**src/rtl/rf68000_node_nic.sv**
```systemverilog
// Ring NIC for one rf68000 node: takes requests for this node off the ring and runs them on
// the nic_* Wishbone port, then injects the response. Optional timeout: RF68000_NIC_TIMEOUT_EN.
module rf68000_node_nic #(
    parameter logic [7:0] TMO = 8'd255
) (
    input  logic        clk_i,
    input  logic        rst_i,
    input  logic [3:0]  id,
    input  logic [79:0] rx_i,
    output logic [79:0] tx_o,
    output logic        nic_cyc,
    output logic        nic_stb,
    output logic        nic_we,
    output logic [3:0]  nic_sel,
    output logic [31:0] nic_adr,
    output logic [31:0] nic_dato,
    input  logic        nic_ack,
    input  logic [31:0] nic_dati,
    output logic        rsp_v,
    output logic [79:0] rsp_o
);

    typedef enum logic [1:0] {ST_IDLE, ST_BUS, ST_SEND} state_t;

    localparam logic [2:0] T_NOP   = 3'd0;
    localparam logic [2:0] T_READ  = 3'd1;
    localparam logic [2:0] T_WRITE = 3'd2;
    localparam logic [2:0] T_RDACK = 3'd3;
    localparam logic [2:0] T_WRACK = 3'd4;
    localparam logic [2:0] T_ERR   = 3'd5;

    state_t      state_q, state_d;
    logic [79:0] tx_q, tx_d;
    logic        cyc_q, cyc_d;
    logic        we_q, we_d;
    logic [3:0]  sel_q, sel_d;
    logic [31:0] adr_q, adr_d;
    logic [31:0] dato_q, dato_d;
    logic [3:0]  sid_q, sid_d;
    logic [79:0] resp_q, resp_d;
    logic        rsp_v_q, rsp_v_d;
    logic [79:0] rsp_o_q, rsp_o_d;

    logic [2:0]  rx_type;
    logic        rx_vld, rx_mine, rx_req, rx_rsp, accept, slot_free, tmo_hit;

    assign rx_type   = rx_i[78:76];
    assign rx_vld    = rx_i[79] && (rx_type != T_NOP);
    assign rx_mine   = rx_vld && (rx_i[75:72] == id);
    assign rx_req    = rx_mine && ((rx_type == T_READ) || (rx_type == T_WRITE));
    assign rx_rsp    = rx_mine && ((rx_type == T_RDACK) || (rx_type == T_WRACK) || (rx_type == T_ERR));
    assign accept    = rx_req && (state_q == ST_IDLE);
    // A local response leaves its slot empty, so our response may reuse it.
    assign slot_free = !rx_vld || rx_rsp;

`ifdef RF68000_NIC_TIMEOUT_EN
    logic [7:0] cnt_q, cnt_d;

    assign tmo_hit = (state_q == ST_BUS) && !nic_ack && (cnt_q == TMO);

    always_comb begin
        cnt_d = cnt_q;
        if (accept)
            cnt_d = 8'd0;
        else if ((state_q == ST_BUS) && !nic_ack && !tmo_hit)
            cnt_d = cnt_q + 8'd1;
    end

    always_ff @(posedge clk_i or posedge rst_i) begin
        if (rst_i)
            cnt_q <= 8'd0;
        else
            cnt_q <= cnt_d;
    end
`else
    logic [7:0] tmo_unused;
    assign tmo_unused = TMO;
    assign tmo_hit    = 1'b0;
`endif

    always_ff @(posedge clk_i or posedge rst_i) begin
        if (rst_i)
            state_q <= ST_IDLE;
        else
            state_q <= state_d;
    end

    always_comb begin
        state_d = state_q;
        case (state_q)
            ST_IDLE: if (accept)             state_d = ST_BUS;
            ST_BUS:  if (nic_ack || tmo_hit) state_d = ST_SEND;
            ST_SEND: if (slot_free)          state_d = ST_IDLE;
            default:                         state_d = ST_IDLE;
        endcase
    end

    always_comb begin
        tx_d    = '0;
        cyc_d   = cyc_q;
        we_d    = we_q;
        sel_d   = sel_q;
        adr_d   = adr_q;
        dato_d  = dato_q;
        sid_d   = sid_q;
        resp_d  = resp_q;
        rsp_v_d = rx_rsp;
        rsp_o_d = rx_rsp ? rx_i : '0;

        // Foreign traffic and requests we are too busy to serve go round again.
        if (rx_vld && !rx_mine)
            tx_d = rx_i;
        else if (rx_req && !accept)
            tx_d = rx_i;

        if ((state_q == ST_SEND) && slot_free)
            tx_d = resp_q;

        if (accept) begin
            cyc_d  = 1'b1;
            we_d   = (rx_type == T_WRITE);
            sel_d  = rx_i[67:64];
            adr_d  = rx_i[63:32];
            dato_d = rx_i[31:0];
            sid_d  = rx_i[71:68];
        end

        if (state_q == ST_BUS) begin
            if (nic_ack) begin
                cyc_d  = 1'b0;
                resp_d = {1'b1, (we_q ? T_WRACK : T_RDACK), sid_q, id, sel_q, adr_q,
                          (we_q ? dato_q : nic_dati)};
            end else if (tmo_hit) begin
                cyc_d  = 1'b0;
                resp_d = {1'b1, T_ERR, sid_q, id, sel_q, adr_q, 32'hFFFF_FFFF};
            end
        end
    end

    always_ff @(posedge clk_i or posedge rst_i) begin
        if (rst_i) begin
            tx_q    <= '0;
            cyc_q   <= 1'b0;
            we_q    <= 1'b0;
            sel_q   <= '0;
            adr_q   <= '0;
            dato_q  <= '0;
            sid_q   <= '0;
            resp_q  <= '0;
            rsp_v_q <= 1'b0;
            rsp_o_q <= '0;
        end else begin
            tx_q    <= tx_d;
            cyc_q   <= cyc_d;
            we_q    <= we_d;
            sel_q   <= sel_d;
            adr_q   <= adr_d;
            dato_q  <= dato_d;
            sid_q   <= sid_d;
            resp_q  <= resp_d;
            rsp_v_q <= rsp_v_d;
            rsp_o_q <= rsp_o_d;
        end
    end

    assign tx_o     = tx_q;
    assign nic_cyc  = cyc_q;
    assign nic_stb  = cyc_q;
    assign nic_we   = we_q;
    assign nic_sel  = sel_q;
    assign nic_adr  = adr_q;
    assign nic_dato = dato_q;
    assign rsp_v    = rsp_v_q;
    assign rsp_o    = rsp_o_q;

endmodule

```
**config.mk**
```make
export PLATFORM = ihp-sg13g2
export DESIGN_NAME = rf68000_node_nic
export DESIGN_NICKNAME = d
export VERILOG_FILES = /design/src/rtl/rf68000_node_nic.sv
export SDC_FILE = /design/constraint.sdc
export NUM_CORES = 1
export LEC_CHECK = 0
export ABC_AREA = 1
export BUFFER_PORTS_ARGS = -buffer_cell sg13g2_buf_4
export CORE_ASPECT_RATIO = 1.4
export CORE_MARGIN = 25
export CORE_UTILIZATION = 50
export DETAILED_ROUTE_END_ITERATION = 12
export PLACE_DENSITY = 0.8
export SLEW_MARGIN = 10
export SYNTH_ARGS = -nofsm -noshare
export SYNTH_HDL_FRONTEND = slang
export SYNTH_SLANG_ARGS = --single-unit
```
**constraint.sdc**
```tcl
create_clock -name clk_i -period 15.6 [get_ports clk_i]
set_input_delay 0.78 -clock clk_i [delete_from_list [all_inputs] [get_ports clk_i]]
set_output_delay 0.78 -clock clk_i [all_outputs]
set_load 0.01 [all_outputs]
```
==> impl_metrics.toml, run 1 <==
[clock_network]
clk_pin_slew_worst_paths_ns = 0.03
cts_tree = "done"
hold_buffers = 0
cts_made_buffers = 49
cts_resized = 0
clockBufferDepth = 3
cts_root_buffer = "buf_8"
htree_levels = 3
postCtsSetupRepairBufs = 0
clkLatencyLatePin_ns = 0.30
cts.sinks = 315

[critical_path]
regToRegSetupSlack_ns = 13.63
slowest_delay_ns = 0.28
endpoint_kind = "register"
cp_max_fo = 8
cp_slowest_cell = "nand3_1"
cp.required_ns = 15.76
cp.buffers_inverters = 6
worstPathCellList = "buf_4, xnor2_1, nand2_1, nor2_2, and2_1, nand3_1, buf_1, buf_1, buf_1, buf_1, buf_1, o21ai_1"
arrival_ns = 2.51
worstSetupPathType = "primary input to register"
worst_path_most_repeated_cell = "buf_1"
start_kind = "primary input"
crit_family = "buffers and inverters"

[power]
p_per_area_nw_per_um2 = 69.1
seqPwrFrac = 0.601
vdd_drop_max_v = 0.000690
internal_power_mw = 1.72
comb_power_share = 0.084
finalPower_mw = 2.06
sw_frac_of_total = 0.166
total_leakage_power_nw = 1140
clockPowerShare = 0.315
p_sw_uw = 343

[routing]
drt-vias-per-instance = 5.93
vias = 9553
drt-initial-drc-count = 596
drc = 0
avgRoutedWirePerCell_microns = 33.0
ant_nets = 0
dr.pass1.iters = 5
wl_microns = 53200

[synth]
ys_types = 23
ys.flop_type = "dfrbpq_1"
avgSynthCellArea_sq_um = 19.7
syn-cell-area_sq_um = 22400
yosys_warnings = 1
synth_nets = 1255
ys_ff_latch = 315
yosysSeqAreaShare = 0.690
synthCells = 1136

[placement]
io_buffers = 350
post-dp-hpwl_microns = 42800
dpl.cell_count = 1561
gp_congestion = 0.582
dpl_worst_slack_ns = 12.96

[floorplan]
dieHeight_microns = 300
die-width_microns = 229
start_util = 0.511
die_area_sq_um = 68700
design.core.area_sq_um = 43800
ioPinCount = 351
rows = 65
taps = 0

[run_status]
status = "completed"

[min_path]
hp-class = "register to register"

[timing]
drv_fanout = 0
slew_headroom = 0.872
period_needed_ns = 2.34
grt_setup_unrepaired = "no"
worst_slew_pin_slew_ns = 0.322
finalSetupViolations = 0
period_share = 0.150
finalSetupTns_ns = 0
maxSlewViolCount = 0
fmax_ghz = 0.427
skew_ns = 0.0124
hold_ws_ns = 0.288
fin_ws_ns = 13.26
finalHoldViolations = 0

[grt]
grt_util_all_layers = 0.101
grt_pass1_wl_microns = 78200
grt_max_degree = 9
grt_pass1_vias = 9834
antenna_found_initial = 0
gr-total-overflow = 0

[final_layout]
drive_gt1_frac = 0.251
multiInputGateArea_sq_um = 5780
syn2layout_area_growth_pct = 33.4
fin_cells = 1611
seqCellArea_sq_um = 15400
final_nets = 1731
fillers = 1882
diodes = 0

[run]
maxCapViolCount = 0
==> logic make-up after synthesis <==
group                     Yosys count  synth area share
and+or+nand+nor                   543             0.187
DFF                               315             0.690
buffers and inverters             151            0.0523
AOI/OAI and AO/OA                  79            0.0324
muxes                              44            0.0357
xor gates and xnor gates            4           0.00259
==> cell type report <==
class,instances,area share
multi-input cells,670,0.193
repair buffers,496,0.206
clock buffers,50,0.0694
inverters,80,0.0146
flip-flops and latches,315,0.517
==> worst paths after layout <==
kind	from	end	depth (start not counted)
min in group asynchronous	rst_i	resp_q[77]	2
worst max register to register	state_q[0]	resp_q[58]	9
worst min register to register	resp_q[79]	tx_o[79]	2
worst max-delay path	rx_i[72]	nic_dato[25]	12
worst min-delay path	resp_q[79]	tx_o[79]	2
max in group asynchronous	rst_i	tx_o[49]	7
==> cell usage after synthesis, types with 2 or more instances <==
| cell type | number | area share |
|---|---|---|
| xnor2_1 | 4 | 0.0026 |
| o21ai_1 | 75 | 0.030 |
| nand2_1 | 335 | 0.11 |
| nand2b_1 | 3 | 0.0012 |
| inv_1 | 80 | 0.019 |
| nand4_1 | 2 | 0.00097 |
| nor2_2 | 2 | 0.00097 |
| buf_1 | 33 | 0.011 |
| nor2_1 | 75 | 0.024 |
| buf_4 | 17 | 0.011 |
| nand3_1 | 114 | 0.046 |
| dfrbpq_1 | 315 | 0.69 |
| buf_2 | 17 | 0.0069 |
| nor3_1 | 2 | 0.00081 |
| mux2_1 | 44 | 0.036 |
| buf_8 | 4 | 0.0042 |
| nor2b_1 | 7 | 0.0028 |
| a21o_1 | 2 | 0.0011 |
==> power by group through the flow <==
stage	logic, mW	clock network (mW)	registers, mW
floorplan	0.0594	0	1.26
global placement	0.169	0	1.25
detailed placement	0.173	0	1.25
CTS	0.175	0.652	1.24
global route	0.189	0.678	1.25
finish	0.172	0.649	1.24
==> per-layer routing <==
| layer | vias up | global-route usage | wire length [microns] |
|---|---|---|---|
| Metal3 | 211 | 0.151 | 22600 |
| Metal5 | - | 0 | 0 |
| Metal4 | 0 | 0.00325 | 1540 |
| Metal1 | 4831 | - | - |
| Metal2 | 4511 | 0.262 | 29000 |
==> sequential cells by signal, indices dropped and copies added, names as in the netlist <==
signal,count
nic_cyc,1
tx_o,80
nic_adr,32
state_q,2
nic_dato,32
resp_q,79
rsp_o,80
sid_q,4
nic_we,1
nic_sel,4
==> tightest hold or removal path: stages, from the launching register on <==
cell	delay, ns
dfrbpq_1	0.18
nand3_1	0.04
nand2_1	0.04
==> metrics by stage <==
stage                      util  cell area [sq um]
after floorplan               -              22400
after global placement    0.635              27800
after detailed placement  0.635              27800
after CTS                 0.682              29900
after global routing      0.682              29900
final                     0.682              29900
==> layout by cell type, fill, tap and decap left out, types with 9 or more instances in the layout <==
master	n
nand2_1	335
nor2_1	75
dfrbpq_1	315
o21ai_1	75
buf_1	146
nand3_1	114
inv_1	80
buf_4	350
mux2_1	44
buf_16	41
buf_8	9
(Power assumes the default switching activity.)
==> run 2: changes to the inputs <==
==> constraint.sdc (replaced) <==
create_clock -name clk_i -period 2.2 [get_ports clk_i]
set_input_delay 0.11 -clock clk_i [delete_from_list [all_inputs] [get_ports clk_i]]
set_output_delay 0.11 -clock clk_i [all_outputs]
set_load 0.01 [all_outputs]
==> run 2 against run 1 <==
Core utilization increased by 4.5 points; worst setup slack got worse by 13 ns; first-iteration DRC count increased by 27%; combinational power increased to 8.2 times the previous value; global-route usage increased by 1.2 points; sequential share of layout area decreased by 3.2 points; final cell count increased by 7.5%; register-to-register slack got worse by 13 ns; critical path type unchanged; highest routed layer is now Metal5.
==> impl_metrics.toml, run 2 (synthesized netlist as in run 1, its figures left out) <==
[run_status]
status = "completed"

[clock_network]
htree_levels = 3
cts_resized = 0
clockBufferDepth = 3
cts.sinks = 315
cts_made_buffers = 49
cts_root_buffer = "buf_8"
clkLatencyLatePin_ns = 0.31
clk_pin_slew_worst_paths_ns = 0.03
cts_tree = "done"

[min_path]
hp-class = "primary input to async pin"

[timing]
slew_headroom = 0.821
worst_slew_pin_slew_ns = 0.450
hold_ws_ns = 0.0354
drv_fanout = 0
finalSetupTns_ns = 0
grt_setup_unrepaired = "no"
skew_ns = 0.00957
period_share = 0.811
finalSetupViolations = 0
period_needed_ns = 1.78
finalHoldViolations = 0
maxSlewViolCount = 0
fmax_ghz = 0.561

[critical_path]
start_kind = "primary input"
regToRegSetupSlack_ns = 0.65
r2r-start = "state_q[0]"
worstSetupPathType = "primary input to register"
cp.required_ns = 2.36
cp_max_fo = 8
endpoint_kind = "register"
crit_start = "rx_i[75]"
arrival_ns = 1.94

[routing]
dr_wl_metal3_microns = 23500
wl_microns = 59200
metal2Wirelength_microns = 32500
drc = 0
drt-vias-per-instance = 5.99
ant_nets = 0
wl_metal4_microns = 3290
drt-initial-drc-count = 754
vias = 10379
dr.pass1.iters = 5
avgRoutedWirePerCell_microns = 34.2

[final_layout]
final_cell_mix = "buf_4, nand2_1, dfrbpq_1"
fin_cells = 1732
diodes = 0
layout_commonest_cell = "buf_4"
drive_gt1_frac = 0.238
syn2layout_area_growth_pct = 42.1
utilization = 0.727
final_nets = 1852

[power]
total_leakage_power_nw = 1070
clockPowerShare = 0.312
seqPwrFrac = 0.594
comb_power_share = 0.095
finalPower_mw = 14.8
p_sw_mw = 2.54
p_per_area_nw_per_um2 = 466
internal_power_mw = 12.3
sw_frac_of_total = 0.171
vdd_drop_max_v = 0.00596

[floorplan]
start_util = 0.511
ioPinCount = 351
dieHeight_microns = 300
taps = 0
die-width_microns = 229
design.core.area_sq_um = 43800
rows = 65
die_area_sq_um = 68700

[placement]
gp_congestion = 0.579
io_buffers = 350
post-dp-hpwl_microns = 43000
dpl.cell_count = 1569

[run]
maxCapViolCount = 0

[grt]
grt_max_degree = 9
gr-total-overflow = 0
grt_pass1_vias = 10558
grt_pass1_wl_microns = 86200
antenna_found_initial = 0
grt_util_all_layers = 0.113
[run 2: changes by cell type in the layout (fill, tap and decap cells not counted)]
cell and change:
inv_1 -1, buf_2 +5, buf_4 +2, dlygate4sd3_1 +113, buf_8 +1, inv_4 +1
[run 2: worst max-delay path, stage by stage]
cell and delay, ns:
dlygate4sd3_1 0.37, buf_4 0.11, xnor2_1 0.10, nand2_1 0.10, nor2_2 0.09, nand4_1 0.21, buf_1 0.21, buf_1 0.17
buf_1 0.17, buf_1 0.19, nor2_1 0.11
[run 2: final timing paths]
path,end,cells after the start
setup / recovery,rsp_o[21],11
hold / removal,resp_q[25],2
setup reg to reg,resp_q[15],7
hold reg to reg,tx_o[5],2
max in group asynchronous,resp_q[34],6
min in group clk_i,resp_q[68],2
[run 2: final cells by class]
cell class	instances	area, sq um
Multi-Input combinational cell	670	5780
Timing Repair Buffer	617	8080
Fill cell	1688	11900
Clock buffer	50	2070
Sequential cell	315	15400
Inverter	80	441
[run 2: metrics by stage]
stage / setup WS [ns] / cell area (sq um)
final: 0.417 / 31800
after global routing: 0.312 / 31800
after CTS: 0.510 / 31800
after detailed placement: 0.578 / 27900
after global placement: 0.628 / 27900
after floorplan: 0.511 / 22400
[run 2: timing repair]
item,4_1_cts,5_1_grt
hold endpoints to repair,232,1
hold buffers,112,1
setup buffers,0,0
[run 2: power by group through the flow]
stage               logic [mW]  clock network (mW)  registers [mW]
finish                    1.41                4.62            8.80
global route              1.52                4.83            8.84
detailed placement        1.24                   0            8.84
global placement          1.21                   0            8.82
floorplan                0.421                   0            8.85
CTS                       1.39                4.60            8.79
[run 2: routing by layer]
metal / vias to the layer above / part of all wire / GRT usage
Metal5: - / 0.000034 / 0
Metal4: 2 / 0.056 / 0.0134
Metal3: 339 / 0.40 / 0.153
Metal2: 4973 / 0.55 / 0.301
Metal1: 5065 / - / -
==> run 3: changes to the inputs <==
--- a/config.mk
+++ b/config.mk
@@ -9,9 +9,9 @@
 export BUFFER_PORTS_ARGS = -buffer_cell sg13g2_buf_4
 export CORE_ASPECT_RATIO = 1.4
 export CORE_MARGIN = 25
-export CORE_UTILIZATION = 50
+export CORE_UTILIZATION = 47
 export DETAILED_ROUTE_END_ITERATION = 12
-export PLACE_DENSITY = 0.8
+export PLACE_DENSITY = 0.79
 export SLEW_MARGIN = 10
 export SYNTH_ARGS = -nofsm -noshare
 export SYNTH_HDL_FRONTEND = slang
==> constraint.sdc (replaced) <==
create_clock -name clk_i -period 1.6 [get_ports clk_i]
set_input_delay 0.08 -clock clk_i [delete_from_list [all_inputs] [get_ports clk_i]]
set_output_delay 0.08 -clock clk_i [all_outputs]
set_load 0.01 [all_outputs]
==> run 3 against run 2 <==
The run now ends with setup timing unresolved; combinational power up 38%; die area up 5.1%; worst setup slack worse by 0.42 ns; register-to-register slack worse by 0.39 ns; critical path depth down 1; routed wire length up 0.89%; first-iteration DRC count up 8.9%; count of clock-buffer cells in the layout unchanged; via count up 1.7%; total power up 38%; largest cell class unchanged.
==> impl_metrics.toml, run 3 (synthesized netlist as in run 1, its figures left out) <==
[clock_network]
clockBufferDepth = 3
cts.sinks = 315
clkLatencyLatePin_ns = 0.30
cts_tree = "done"
htree_levels = 3
clk_pin_slew_worst_paths_ns = 0.03
cts_root_buffer = "buf_8"
cts_made_buffers = 49

[final_layout]
diodes = 0
layout_commonest_cell = "buf_4"
seqCellArea_sq_um = 15400
drive_gt1_frac = 0.251
final_nets = 1880
fillers = 1849
utilization = 0.691
final_cell_mix = "buf_4, nand2_1, dfrbpq_1"
syn2layout_area_growth_pct = 43.7
stdcell_area_sq_um = 32200
multiInputGateArea_sq_um = 5780

[grt]
gr-total-overflow = 0
grt_pass1_vias = 10416
grt_max_degree = 9
grt_pass1_wl_microns = 85700
grt_util_all_layers = 0.106
antenna_found_initial = 0

[critical_path]
endpoint_kind = "register"
rr_worst_depth = 5
worstSetupPathType = "primary input to register"
cp_max_fo = 8
start_kind = "primary input"
cp.required_ns = 1.76
arrival_ns = 1.76

[timing]
finalHoldViolations = 0
maxSlewViolCount = 0
finalSetupViolations = 1
drv_fanout = 0
worst_slew_pin_slew_ns = 0.275
skew_ns = 0.00615
fmax_ghz = 0.623
slew_headroom = 0.890
period_needed_ns = 1.60
fin_ws_ns = -0.00439
period_share = 1.00

[routing]
metal2Wirelength_microns = 32900
avgRoutedWirePerCell_microns = 34.0
drt-vias-per-instance = 6.00
ant_nets = 0
wl_microns = 59800
dr_wl_metal3_microns = 23300
vias = 10552
drt-initial-drc-count = 821
drc = 0
highest_layer = "Metal5"
wl_metal4_microns = 3520
dr.pass1.iters = 5

[floorplan]
dieHeight_microns = 308
ioPinCount = 351
rows = 67
start_util = 0.481
die_area_sq_um = 72200
die-width_microns = 234
taps = 0
design.core.area_sq_um = 46600

[placement]
post-dp-hpwl_microns = 44300
gp_congestion = 0.585
io_buffers = 350
dpl_cell_area_sq_um = 28100

[power]
p_per_area_nw_per_um2 = 634
vdd_drop_max_v = 0.00787
total_leakage_power_nw = 1240
finalPower_mw = 20.4

[run_status]
status = "complete, but fails checks"
violations = "setup timing"

[min_path]
hp-class = "primary input to async pin"

[run]
maxCapViolCount = 0
run 3: cell count changes in the layout (fill, tap and decap cells not counted), moves of 3 or more:
cell / before / now
dlygate4sd3_1: 113 / 117
buf_8: 10 / 13
buf_4: 352 / 355
buf_1: 146 / 142
buf_2: 5 / 27
run 3: per-layer routing:
| metal | vias up | GRT usage |
|---|---|---|
| Metal1 | 5142 | - |
| Metal2 | 5021 | 0.287 |
| Metal3 | 385 | 0.144 |
| Metal4 | 4 | 0.00937 |
| Metal5 | - | 0 |
run 3: worst paths after layout:
| kind | startpoint | end | slack (ns) |
|---|---|---|---|
| setup / recovery | rx_i[77] | rsp_o[49] | -0.004 |
| hold / removal | rst_i | rsp_o[77] | 0.09 |
| setup reg to reg | state_q[0] | resp_q[56] | 0.26 |
| hold reg to reg | resp_q[7] | tx_o[7] | 0.29 |
| max in group asynchronous | rst_i | rsp_o[55] | 0.92 |
| min in group clk_i | rx_i[79] | state_q[1] | 0.10 |
run 3: critical path: stages:
cell and delay, ns:
dlygate4sd3_1 0.37, buf_4 0.12, inv_1 0.07, o21ai_1 0.23, nand4_1 0.21, buf_1 0.11
buf_1 0.16, buf_2 0.16, buf_2 0.14, nor2_1 0.12
run 3: layout make-up:
class                           instances  area share
Timing Repair Buffer                  645       0.262
Multi-Input combinational cell        670       0.180
Sequential cell                       315       0.480
Clock buffer                           50      0.0644
Inverter                               80      0.0139
run 3: what timing repair did:
action / 4_1_cts / 5_1_grt
gates resized for setup: 0 / 10
endpoints found under the setup margin: 0 / 91
setup buffers: 0 / 3
hold buffers: 117 / 0
endpoints found under the hold margin: 269 / 0
run 3: per-stage QoR:
| stage | instances | setup slack, ns | setup TNS (ns) | hold slack (ns) |
|---|---|---|---|---|
| 2_1_floorplan | 1136 | 0.619 | 0 | 0.138 |
| 3_3_place_gp | 1590 | 0.157 | 0 | 0.246 |
| 3_5_place_dp | 1590 | 0.0941 | 0 | 0.250 |
| 4_1_cts | 1757 | 0.00113 | 0 | 0.0610 |
| 5_1_grt | 1760 | -0.0330 | -0.177 | 0.0603 |
| 6_report | 1760 | -0.00439 | -0.00439 | 0.0949 |
run 3: report_power, final:
group	total [mW]	internal (mW)	switching [mW]
combinational	1.95	1.06	0.893
clock	6.34	4.12	2.22
sequential	12.1	11.7	0.357
total	20.4	16.9	3.47
